**src/rtl/ex_stage_pkg.sv**
```systemverilog
// Shared definitions for the execute stage: widths, opcodes, FSM states,
// flag bit positions and the layout of the ID->EX handshake packet.
package ex_stage_pkg;

  localparam int DATA_W = 16;
  localparam int REG_AW = 4;
  localparam int OP_W   = 5;
  localparam int HS_W   = 42;
  localparam int CNT_W  = $clog2(DATA_W);

  // Handshake field offsets; bit HS_W-1 carries nothing.
  localparam int HS_RD_LSB  = 0;
  localparam int HS_OPC_LSB = HS_RD_LSB + REG_AW;
  localparam int HS_OPA_LSB = HS_OPC_LSB + OP_W;
  localparam int HS_OPB_LSB = HS_OPA_LSB + DATA_W;

  localparam int FLAG_Z = 3;
  localparam int FLAG_N = 2;
  localparam int FLAG_C = 1;
  localparam int FLAG_V = 0;

  localparam logic [OP_W-1:0] OP_MOV            = 5'd1;
  localparam logic [OP_W-1:0] OP_ADD            = 5'd2;
  localparam logic [OP_W-1:0] OP_SUB            = 5'd3;
  localparam logic [OP_W-1:0] OP_AND            = 5'd4;
  localparam logic [OP_W-1:0] OP_OR             = 5'd5;
  localparam logic [OP_W-1:0] OP_NOT            = 5'd6;
  localparam logic [OP_W-1:0] OP_CMP            = 5'd7;
  localparam logic [OP_W-1:0] OP_OB_CHECK       = 5'd8;
  localparam logic [OP_W-1:0] OP_VELOCITY_GUARD = 5'd9;
  localparam logic [OP_W-1:0] OP_MULT           = 5'd10;
  localparam logic [OP_W-1:0] OP_DIV            = 5'd11;
  localparam logic [OP_W-1:0] OP_MOVE_LEFT      = 5'd12;
  localparam logic [OP_W-1:0] OP_MOVE_RIGHT     = 5'd13;
  localparam logic [OP_W-1:0] OP_STOP           = 5'd14;
  localparam logic [OP_W-1:0] OP_CONTINUE       = 5'd15;

  typedef enum logic [1:0] {
    EX_IDLE = 2'd0,
    EX_EXEC = 2'd1,
    EX_ITER = 2'd2
  } ex_state_e;

  typedef struct packed {
    logic [DATA_W-1:0] op_b;
    logic [DATA_W-1:0] op_a;
    logic [OP_W-1:0]   opcode;
    logic [REG_AW-1:0] rd;
  } ex_pkt_t;

  function automatic logic [3:0] arith_flags(input logic [DATA_W-1:0] res,
                                             input logic carry,
                                             input logic ovf);
    logic [3:0] f;
    f         = '0;
    f[FLAG_Z] = (res == '0);
    f[FLAG_N] = res[DATA_W-1];
    f[FLAG_C] = carry;
    f[FLAG_V] = ovf;
    return f;
  endfunction

endpackage

```
**src/rtl/ex_muldiv.sv**
```systemverilog
// Iterative unit, one bit per cycle for DATA_W cycles: shift-add multiply
// (low half) and, when EX_DIV_EN is defined, restoring unsigned divide.
module ex_muldiv
  import ex_stage_pkg::*;
(
  input  logic              clk,
  input  logic              reset_n,
  input  logic              start,
  input  logic [OP_W-1:0]   op,
  input  logic [DATA_W-1:0] a,
  input  logic [DATA_W-1:0] b,
  output logic              done,
  output logic [DATA_W-1:0] result,
  output logic              div0
);

  logic              running;
  logic [CNT_W-1:0]  cnt;
  logic [DATA_W-1:0] acc, x, y;
  logic [DATA_W-1:0] acc_n, x_n, y_n;
  logic              load_div;
  logic              is_div;

`ifdef EX_DIV_EN
  logic [DATA_W:0] shifted, diff;

  assign load_div = (op == OP_DIV);

  // Divide: acc is the partial remainder, x shifts the dividend out and the
  // quotient in. A zero divisor never borrows, so the quotient saturates.
  always_comb begin
    shifted = {acc, x[DATA_W-1]};
    diff    = shifted - {1'b0, y};
    acc_n   = acc;
    x_n     = x;
    y_n     = y;
    if (is_div) begin
      if (!diff[DATA_W]) begin
        acc_n = diff[DATA_W-1:0];
        x_n   = {x[DATA_W-2:0], 1'b1};
      end else begin
        acc_n = shifted[DATA_W-1:0];
        x_n   = {x[DATA_W-2:0], 1'b0};
      end
    end else begin
      acc_n = x[0] ? acc + y : acc;
      x_n   = x >> 1;
      y_n   = y << 1;
    end
  end

  assign result = is_div ? x_n : acc_n;
  assign div0   = is_div && (y == '0);
`else
  logic op_unused;
  assign op_unused = ^op;
  assign load_div  = 1'b0;

  always_comb begin
    acc_n = x[0] ? acc + y : acc;
    x_n   = x >> 1;
    y_n   = y << 1;
  end

  assign result = acc_n;
  assign div0   = 1'b0;
`endif

  // Combinational done lets the stage register the final value directly.
  assign done = running && (cnt == CNT_W'(DATA_W - 1));

  // NOTE: datapath registers are reset too; an aborted operation must not
  // leave stale operands that a later reset-free path could expose.
  always_ff @(posedge clk or negedge reset_n) begin
    if (!reset_n) begin
      running <= 1'b0;
      cnt     <= '0;
      acc     <= '0;
      x       <= '0;
      y       <= '0;
      is_div  <= 1'b0;
    end else if (start) begin
      running <= 1'b1;
      cnt     <= '0;
      acc     <= '0;
      is_div  <= load_div;
      x       <= load_div ? a : b;
      y       <= load_div ? b : a;
    end else if (running) begin
      acc     <= acc_n;
      x       <= x_n;
      y       <= y_n;
      cnt     <= cnt + CNT_W'(1);
      if (done) running <= 1'b0;
    end
  end

endmodule

```
**src/rtl/ex_stage.sv**
```systemverilog
// Execute stage: accepts ID packets over req/ack, runs ALU/compare/mul/div/
// motion ops and drives the WB bus. EX_DIV_EN enables the divide path.
module ex_stage
  import ex_stage_pkg::*;
(
  input  logic              clk,
  input  logic              reset_n,
  input  logic              req,
  input  logic [HS_W-1:0]   handshake_data,
  output logic              ack,
  output logic [DATA_W-1:0] WB_data,
  output logic [REG_AW-1:0] WB_reg_addr,
  output logic              WB_reg_write,
  output logic [3:0]        flags,
  output logic              cmd_valid,
  output logic [OP_W-1:0]   cmd_op,
  output logic              busy,
  output logic              illegal
);

  ex_state_e state, state_n;
  ex_pkt_t   pkt;

  logic              capture, ack_n, md_start;
  logic              wb_write_n, cmd_valid_n, illegal_n;
  logic [DATA_W-1:0] wb_data_n;
  logic [REG_AW-1:0] wb_addr_n;
  logic [3:0]        flags_n;
  logic [OP_W-1:0]   cmd_op_n;
  logic [DATA_W:0]   sum, dif;

  logic              md_done, md_div0;
  logic [DATA_W-1:0] md_result;

  logic hs_unused;
  assign hs_unused = handshake_data[HS_W-1];

  assign busy = (state != EX_IDLE);

  ex_muldiv u_muldiv (
    .clk     (clk),
    .reset_n (reset_n),
    .start   (md_start),
    .op      (pkt.opcode),
    .a       (pkt.op_a),
    .b       (pkt.op_b),
    .done    (md_done),
    .result  (md_result),
    .div0    (md_div0)
  );

  // NOTE: every signal assigned here gets a default first, so no path can
  // leave one unassigned and infer a latch.
  always_comb begin
    state_n     = state;
    capture     = 1'b0;
    ack_n       = 1'b0;
    md_start    = 1'b0;
    wb_write_n  = 1'b0;
    wb_data_n   = WB_data;
    wb_addr_n   = WB_reg_addr;
    flags_n     = flags;
    cmd_valid_n = 1'b0;
    cmd_op_n    = cmd_op;
    illegal_n   = 1'b0;
    sum         = {1'b0, pkt.op_a} + {1'b0, pkt.op_b};
    dif         = {1'b0, pkt.op_a} - {1'b0, pkt.op_b};

    unique case (state)
      EX_IDLE: begin
        if (req && !ack) begin
          capture = 1'b1;
          ack_n   = 1'b1;
          state_n = EX_EXEC;
        end
      end
      EX_EXEC: begin
        state_n   = EX_IDLE;
        wb_addr_n = pkt.rd;
        case (pkt.opcode)
          OP_MOV: begin wb_write_n = 1'b1; wb_data_n = pkt.op_a; end
          OP_ADD: begin
            wb_write_n = 1'b1;
            wb_data_n  = sum[DATA_W-1:0];
            flags_n    = arith_flags(sum[DATA_W-1:0], sum[DATA_W],
                           (pkt.op_a[DATA_W-1] == pkt.op_b[DATA_W-1]) &&
                           (sum[DATA_W-1] != pkt.op_a[DATA_W-1]));
          end
          OP_SUB, OP_CMP: begin
            wb_write_n = (pkt.opcode == OP_SUB);
            wb_data_n  = (pkt.opcode == OP_SUB) ? dif[DATA_W-1:0] : WB_data;
            flags_n    = arith_flags(dif[DATA_W-1:0], dif[DATA_W],
                           (pkt.op_a[DATA_W-1] != pkt.op_b[DATA_W-1]) &&
                           (dif[DATA_W-1] != pkt.op_a[DATA_W-1]));
          end
          OP_AND: begin wb_write_n = 1'b1; wb_data_n = pkt.op_a & pkt.op_b; end
          OP_OR:  begin wb_write_n = 1'b1; wb_data_n = pkt.op_a | pkt.op_b; end
          OP_NOT: begin wb_write_n = 1'b1; wb_data_n = ~pkt.op_a; end
          OP_OB_CHECK: begin
            wb_write_n = 1'b1;
            wb_data_n  = (pkt.op_a < pkt.op_b) ? DATA_W'(1) : '0;
          end
          OP_VELOCITY_GUARD: begin
            wb_write_n = 1'b1;
            wb_data_n  = (pkt.op_a < pkt.op_b) ? pkt.op_a : pkt.op_b;
          end
`ifdef EX_DIV_EN
          OP_MULT, OP_DIV: begin md_start = 1'b1; state_n = EX_ITER; end
`else
          OP_MULT: begin md_start = 1'b1; state_n = EX_ITER; end
`endif
          OP_MOVE_LEFT, OP_MOVE_RIGHT, OP_STOP, OP_CONTINUE: begin
            cmd_valid_n = 1'b1;
            cmd_op_n    = pkt.opcode;
          end
          default: illegal_n = 1'b1;
        endcase
      end
      EX_ITER: begin
        if (md_done) begin
          wb_write_n = 1'b1;
          wb_data_n  = md_result;
          wb_addr_n  = pkt.rd;
          if (md_div0) flags_n[FLAG_V] = 1'b1;
          state_n    = EX_IDLE;
        end
      end
      default: state_n = EX_IDLE;
    endcase
  end

  // NOTE: sequential state uses non-blocking assignments so every register
  // samples pre-edge values regardless of statement order.
  always_ff @(posedge clk or negedge reset_n) begin
    if (!reset_n) begin
      state        <= EX_IDLE;
      pkt          <= '0;
      ack          <= 1'b0;
      WB_data      <= '0;
      WB_reg_addr  <= '0;
      WB_reg_write <= 1'b0;
      flags        <= '0;
      cmd_valid    <= 1'b0;
      cmd_op       <= '0;
      illegal      <= 1'b0;
    end else begin
      state        <= state_n;
      if (capture) pkt <= ex_pkt_t'(handshake_data[HS_W-2:0]);
      ack          <= ack_n;
      WB_data      <= wb_data_n;
      WB_reg_addr  <= wb_addr_n;
      WB_reg_write <= wb_write_n;
      flags        <= flags_n;
      cmd_valid    <= cmd_valid_n;
      cmd_op       <= cmd_op_n;
      illegal      <= illegal_n;
    end
  end

endmodule
```
**config.mk**
```make
export PLATFORM = ihp-sg13g2
export DESIGN_NAME = ex_stage
export DESIGN_NICKNAME = d
export VERILOG_FILES = /design/src/rtl/ex_stage_pkg.sv /design/src/rtl/ex_muldiv.sv /design/src/rtl/ex_stage.sv
export SDC_FILE = /design/constraint.sdc
export NUM_CORES = 1
export LEC_CHECK = 0
export BUFFER_PORTS_ARGS = -buffer_cell sg13g2_buf_2
export CORE_ASPECT_RATIO = 1.5
export CORE_MARGIN = 22
export CORE_UTILIZATION = 60
export CTS_BUF_LIST = sg13g2_buf_2
export DETAILED_ROUTE_END_ITERATION = 8
export PLACE_DENSITY = 0.92
export SLEW_MARGIN = 10
export SYNTH_ARGS = -nofsm -noshare
export SYNTH_HDL_FRONTEND = slang
export SYNTH_HIERARCHICAL = 1
export SYNTH_SLANG_ARGS = --single-unit
```
**constraint.sdc**
```tcl
create_clock -name clk -period 2.7 [get_ports clk]
set_input_delay 0.405 -clock clk [delete_from_list [all_inputs] [get_ports clk]]
set_output_delay 0.405 -clock clk [all_outputs]
set_load 0.05 [all_outputs]
```
==> results of run 1 <==
[metal layers]
metal	track usage	wire, um	part of all wire	vias up
Metal5	0	154	0.0038	-
Metal4	0.01419	5063	0.13	20
Metal3	0.1546	15220	0.38	721
Metal2	0.3298	19790	0.49	4506
Metal1	-	-	-	4688
[cell usage after synthesis, types with 5 or more instances]
cell type | instances | share of area
sg13g2_or2_1 | 18 | 0.0095
sg13g2_nor4_1 | 12 | 0.0076
sg13g2_nor2_1 | 133 | 0.056
sg13g2_a22oi_1 | 14 | 0.0088
sg13g2_xnor2_1 | 66 | 0.056
sg13g2_buf_2 | 18 | 0.0095
sg13g2_a221oi_1 | 42 | 0.035
sg13g2_dfrbpq_1 | 129 | 0.37
sg13g2_nand2b_1 | 37 | 0.020
sg13g2_nand3b_1 | 13 | 0.0096
sg13g2_xor2_1 | 22 | 0.019
sg13g2_buf_1 | 81 | 0.034
sg13g2_nor2b_1 | 24 | 0.013
sg13g2_nor3_1 | 24 | 0.013
sg13g2_and3_1 | 5 | 0.0037
sg13g2_mux2_1 | 42 | 0.044
sg13g2_nand2_1 | 154 | 0.065
sg13g2_or3_1 | 5 | 0.0037
sg13g2_buf_4 | 6 | 0.0051
sg13g2_nand3_1 | 30 | 0.016
sg13g2_inv_1 | 36 | 0.011
sg13g2_nand4_1 | 16 | 0.010
sg13g2_o21ai_1 | 142 | 0.075
sg13g2_a21o_1 | 16 | 0.012
sg13g2_and2_1 | 50 | 0.026
sg13g2_a21oi_1 | 92 | 0.049
[layout make-up]
type	count	area share
clock inverter	1	0.0002953
timing repair buffer	211	0.09303
clock buffer	49	0.02412
multi-input combinational	976	0.5279
sequential	129	0.3429
inverter	38	0.01142
tie	1	0.0003938
[sequential cells by signal, summed over array words and instances (netlist names)]
signal / count
pkt: 41
WB_data: 16
u_muldiv/acc: 16
u_muldiv/x: 16
u_muldiv/y: 16
cmd_op: 5
WB_reg_addr: 4
flags: 4
u_muldiv/cnt: 4
state: 2
WB_reg_write: 1
ack: 1
cmd_valid: 1
illegal: 1
u_muldiv/running: 1
[stage by stage]
step / cells / instance area (um^2) / setup WS [ns]
detailed placement: 1355 / 17980 / 0.3167
finish: 1405 / 18430 / 0.2356
global route: 1405 / 18430 / 0.1264
floorplan: 1253 / 17200 / 0.7830
CTS: 1405 / 18430 / 0.2971
global placement: 1355 / 17980 / 0.3350
[how the worst max path moves through the flow]
| stage | from | end | cells after the start |
|---|---|---|---|
| detailed placement | pkt[18] | WB_data[3] | 9 |
| finish | pkt[18] | WB_data[3] | 9 |
| global placement | pkt[18] | WB_data[0] | 9 |
| global route | pkt[18] | WB_data[13] | 10 |
| CTS | pkt[18] | WB_data[3] | 9 |
| floorplan | pkt[26] | WB_data[12] | 15 |
[critical path: stages, from the launching register on]
cell,delay (ns)
sg13g2_dfrbpq_1,0.26
sg13g2_xnor2_1,0.28
sg13g2_nand4_1,0.35
sg13g2_nor4_1,0.33
sg13g2_nor3_2,0.18
sg13g2_o21ai_1,0.17
sg13g2_a21oi_2,0.13
sg13g2_nor2_2,0.28
sg13g2_mux2_1,0.24
sg13g2_o21ai_1,0.11
[cells in the final DEF (no fill, tap or decap), drive strengths merged]
master	synthesis	final
buf	109	260
nand2	154	154
o21ai	142	142
nor2	136	136
dfrbpq	129	129
a21oi	96	96
xnor2	66	66
and2	51	51
a221oi	42	42
mux2	42	42
inv	38	39
nand2b	37	37
nand3	30	30
nor3	26	26
nor2b	26	26
xor2	22	22
or2	18	18
a21o	16	16
nand4	16	16
a22oi	14	14
nand3b	13	13
nor4	12	12
and3	5	5
or3	5	5
and4	4	4
or4	3	3
tielo	1	1
[power breakdown]
group	switching [mW]	total, mW	internal [mW]
registers	0.576	4.23	3.65
logic	3.41	5.43	2.02
clock network	0.509	0.867	0.357
[cells by family (layout without fill, tap and decap cells)]
family / count (synthesis) / count (layout) / synth area share
multiplexers: 42 / 42 / 0.04431
other: 1 / 1 / 0.0004220
flip-flops: 129 / 129 / 0.3675
buffers and inverters: 147 / 299 / 0.06646
XOR/XNOR: 88 / 88 / 0.07427
AO/OA/AOI/OAI: 310 / 310 / 0.1829
AND/OR/NAND/NOR: 536 / 536 / 0.2642
==> summary by stage, run 1 <==
Setup path
The worst flop-to-flop path startpoint is pkt[18]. STA classifies the critical path startpoint as a flip-flop. STA puts the critical path data required time at 2.99 ns. The number of cells on the worst reg-to-reg path is 9. The critical path is of the flip-flop to flip-flop type.

The reg2reg setup slack is 0.24 ns. Of all nets on the critical path, the largest fanout is 7. The capturing element type of the critical path is a flip-flop. The terminus of the critical flop-to-flop path is WB_data[3]. For the worst setup path, the data arrival time is 2.76 ns.

Route
The number of search-and-repair iterations in the first detailed-routing pass is 5. The wire length per cell after detailed routing is 28.64 um. The antenna violation net count after detailed routing is 0.

In this run, the number of DRC markers left after iteration 0 of detailed routing was 906. Across all layers, the routed design uses 9935 vias. The post-detailed-route via-to-cell ratio is 7.071. The total routed wirelength is 40.23 mm. In the routed design, unresolved DRC markers number 0.

Pwr
In this run the static leakage power is 697.0 nW. Total power for the finished layout comes to 10.53 mW. The maximum vdd ir drop is 20510 uV. Dividing total power by cell area gives a power density of 571.2 mW/mm^2.

Synthesis
After synthesis, the mean cell area works out to 13.73 um^2. Summing every instance area after synthesis gives 0.01720 mm^2. The top flip-flop cell by instance count after synthesis is sg13g2_dfrbpq_1. Synthesis handed over a netlist of 1253 instances. For this run, the register share of the synthesized area comes to 0.3675. The number of warnings issued by yosys is 4. The count of cell types in the netlist is 36.

The number of synthesized register bits is 129. When the netlist entered floorplanning its net count stood at 1298.

Timing
The time the worst path needs with I/O delays and setup is 2.464 ns. Based on the critical path, the design can be clocked at up to 405.8 MHz. The max-fanout violation count is 1. Measured against its own limit, the worst slew margin works out to 0.6217. Setup violations remaining at the end of the flow were counted as 0.

The worst-case hold slack is 0.1294 ns. The number of hold violations in the final report is 0. The max-slew violation count is 0. Setup repair after global routing left no endpoint under its margin. The transition time at the pin with the least slew margin is 0.9486 ns. The summed negative setup slack over all endpoints is 0 ns. Of the available clock period, the critical path in the final layout requires 0.9127.

On the final layout, the worst clock skew is 0.03185 ns.

Die
The boundary pin count is 79. Measured along the x axis, the die boundary spans 182.2 um. The full die area is 0.04581 mm^2.

The area of the core region is 0.02812 mm^2. The initial utilization of the core area, before any placement, comes to 0.6116. The number of tap cells added at floorplan is 0. The number of cell rows is 54. The height of the chip is 251.4 um.

Worst hold path
The startpoint identified for the worst hold timing path is handshake_data[33]. The worst hold path terminates at pkt[33]. The worst hold path was traced through 3 stages. The classification of the worst-slack hold path is input port to flip-flop.

CTS
The cell sitting at the root of the clock tree is a sg13g2_buf_2. TritonCTS built the clock tree. Clock tree synthesis inserted a total of 49 buffers.

The clock transition at the registers of the reported paths is 0.06 ns. The number of buffers inserted for hold repair after clock tree synthesis is 0. The H-tree depth reported by CTS is 5. For the worst-skew pair, the clock arrives at the later sink with an insertion delay of 0.44 ns.

CTS saw 129 sinks. The number of gates resized after CTS was 0. The maximum clock path buffer count is 3. The post-CTS setup repair buffer count is 0.

Cells and area
The layout filler cell count is 1435. The final layout contains 1451 nets. Summing all multi-input logic gate instances after layout gives 0.009729 mm^2.

The storage element area is 0.006320 mm^2. Compared with the post-synthesis result, the final layout area differs by 7.163%. For this run, the share of the core covered by cells in the final layout is 0.6554. Of the cells placed in the final design, the portion with a size suffix greater than 1 is 0.1053. 0 antenna diodes ended up in the layout.

Placed design
Input and output buffers added on the ports amount to 77. The HPWL after detailed placement is 31.63 mm. At the end of routability-driven placement, the weighted congestion stood at 0.5810.

Global routing
Entering global routing, the biggest net connects 17 pins. The via count of the first global-routing pass is 8996. For this run the aggregate overflow at the end of global routing stands at 0. The global-route wire length before repair is 61.98 mm. Across every metal layer, demand over resource in global routing totals 0.1185. The initial antenna violation count is 0.

Flow run
Max-cap violations in this run came to 0.

Run status
The checks that failed: fanout limit. The run finished, with violations left.
Note: power is estimated with default switching activity, not from simulation.
==> inputs of run 2 (changes only) <==
CORE_UTILIZATION = 58   (was 60)
PLACE_DENSITY = 0.9   (was 0.92)
clock period = 2.9 ns   (was 2.7 ns; I/O delays follow)
==> run 2 against run 1 <==
The flow still finishes with violations (fanout limit). Worst setup slack better by 0.23 ns. Combinational power is 8.7% lower. Register-to-register slack better by 0.23 ns. Power decreased by 8.0%. Clock power down 8.1%. Non-clock buffer count decreased by 10. Final cell count decreased by 0.71%. Critical path depth increased by 3. Die area increased by 2.7%. Sequential share of layout area increased by 0.20 points. Largest power group unchanged.
==> summary by stage, run 2 (synthesized netlist as in run 1, its figures left out) <==
Setup path
Along the worst path, the maximum fanout reaches 8. STA classifies the critical path endpoint as a flip-flop. The data arrival time of the worst path is 2.74 ns. The kind of launch point of the worst setup path is a flip-flop. In this run the critical register-to-register path is launched from pkt[10]. The first element of the critical path is pkt[10]. The critical path in this run is classified as flip-flop to flip-flop. The critical path required time is 3.20 ns.

Cells and area
The total number of nets in the final design is 1441. pkt holds more flip-flops than any other register. The storage element area is 0.006320 mm^2. The library cells used most frequently in the layout, excluding fill and tap cells, are sg13g2_nand2_1 (154), sg13g2_o21ai_1 (142), sg13g2_nor2_1 (133).

The proportion of layout cells with a drive suffix above 1 is 0.1032. For this run, the share of the core covered by cells in the final layout is 0.6288. The register with the most flip-flops in the layout has 41 of them. 0 antenna diodes ended up in the layout.

The area growth from synthesis to layout is 6.530%. Leaving out fill and tap cells, the most frequent cell in the layout is sg13g2_nand2_1. The area taken by multi-input logic gates is 0.009729 mm^2. After routing the design area is 0.01832 mm^2. The layout filler cell count is 1543.

Route
The antenna violation net count after detailed routing is 0. The initial DRC count is 816. After detailed routing, the average wire length per cell comes to 27.87 um. Summing over every cut layer, the via total after detailed routing is 9696.

After detailed routing, the number of remaining DRC violations is 0. Dividing the detail-routed via count by the number of cells gives 6.951. The total routed wirelength is 38.87 mm. The number of search-and-repair iterations in the first detailed-routing pass is 5.

Global routing
The initial antenna violation count came to 0. The via count of the first global-routing pass is 8959. Across every metal layer, demand over resource in global routing totals 0.1104.

The first global-routing pass estimated 60.08 mm of wire. The sum of overflow across all layers after global routing is 0. The largest net degree at the start of global routing is 17.

Placed design
The port buffer count is 77. The standard cell area after detailed placement is 0.01787 mm^2. The HPWL after detailed placement is 30.48 mm. At the end of routability-driven placement, the weighted congestion stood at 0.5598. Prior to clock tree synthesis, the placed netlist has a worst setup slack of 0.5350 ns.

CTS
The total clock buffers created by CTS is 49. The clock transition at the registers of the reported paths is 0.07 ns. Clock tree synthesis selected as its root buffer the cell sg13g2_buf_2.

The post-CTS setup repair buffer count is 0. The H-tree generated during clock tree synthesis spans 5 levels. The tree built by TritonCTS fans out to 129 sinks.

The number of buffers inserted for hold repair after clock tree synthesis is 0. The clock reaches the later pin of the worst-skew pair after 0.44 ns. The number of resized instances in the post-cts repair step is 0. TritonCTS built the clock tree. The maximum clock path buffer count is 3.

Pwr
The maximum vdd ir drop is 7679 uV. The total leakage power is 760.5 nW. For this design the ratio of total power to cell area is 528.5 mW/mm^2.

Timing
For the pin with the worst max-slew slack, the measured transition is 0.7317 ns. For the final database, setup skew stands at 0.03018 ns. Setup repair after global routing left no endpoint under its margin. For the final routed database, the setup TNS stands at 0 ns. The worst slew margin relative to its limit is 0.7082. Derived from the worst setup path, the maximum achievable clock frequency is 410.9 MHz. The max-fanout violation count is 1.

Of the available clock period, the critical path in the final layout requires 0.8393. The number of hold violations in the final report is 0. In the post-route analysis, the smallest setup slack over all paths is 0.4661 ns. The total of endpoints with negative setup slack in the final report is 0. The max-slew violation count came to 0. The time the worst path needs with I/O delays and setup is 2.434 ns.

Die
79 I/O pins were placed. The number of cell rows is 55. Across the placement rows, the number of tap cells is 0. From left edge to right edge, the die measures 184.6 um. The height of the chip is 254.9 um.

The floorplan step defined a core boundary enclosing 0.02914 mm^2. The effective utilization at floorplan is 0.5902. The full die area is 0.04705 mm^2.

Run status
The final reports fail on fanout limit. The run finished, with violations left.

Flow run
The tool flagged a number of max-cap violations equal to 0.

Worst hold path
The worst hold path begins at handshake_data[4]. The classification of the worst-slack hold path is input port to flip-flop.
run 2: cell count changes in the layout (fill, tap and decap cells not counted), sizes merged:
| cell | before | now |
|---|---|---|
| buf | 260 | 250 |
run 2: power by group:
part           internal [mW]  total [mW]  switching [mW]
logic                   1.85        4.96            3.10
clock network          0.332       0.797           0.464
registers               3.40        3.93           0.527
total                   5.59        9.68            4.09
run 2: metal layers:
| layer | vias to the layer above | wire length (um) | track usage |
|---|---|---|---|
| Metal1 | 4653 | - | - |
| Metal2 | 4377 | 19180 | 0.2950 |
| Metal3 | 645 | 15020 | 0.1493 |
| Metal4 | 21 | 4526 | 0.01517 |
| Metal5 | - | 141 | 0 |
run 2: worst max-delay path, stage by stage, from the launching register on:
cell             delay [ns]
sg13g2_dfrbpq_1        0.29
sg13g2_a22oi_1         0.14
sg13g2_or3_1           0.21
sg13g2_a221oi_1        0.25
sg13g2_nand4_1         0.20
sg13g2_a221oi_1        0.17
sg13g2_buf_1           0.19
sg13g2_buf_1           0.15
sg13g2_xor2_1          0.12
sg13g2_a221oi_1        0.09
sg13g2_nor4_1          0.21
sg13g2_nand4_1         0.18
sg13g2_nand3_1         0.08
run 2: through the flow:
step | total power [mW] | std cells | hold slack (ns)
after floorplan | 7.639 | 1253 | 0.2656
after global placement | 8.614 | 1345 | 0.2628
after detailed placement | 8.784 | 1345 | 0.2697
after CTS | 9.566 | 1395 | 0.1335
after global routing | 10.24 | 1395 | 0.09968
final | 9.683 | 1395 | 0.1481
run 2: final timing paths:
| path | to | slack (ns) | depth (start not counted) |
|---|---|---|---|
| min in group asynchronous | pkt[12] | 0.26 | 1 |
| worst min register to register | cmd_op[4] | 0.28 | 1 |
| worst max register to register | flags[3] | 0.47 | 12 |
| worst min-delay path | pkt[4] | 0.15 | 3 |
| worst max-delay path | flags[3] | 0.47 | 12 |
| max in group asynchronous | u_muldiv/x[3] | 1.77 | 5 |
run 2: final cells by class:
type / instances / area share
inverter: 38 / 0.01149
tie: 1 / 0.0003961
timing repair buffer: 201 / 0.08764
clock inverter: 1 / 0.0002971
sequential: 129 / 0.3449
multi-input combinational: 976 / 0.5310
clock buffer: 49 / 0.02426
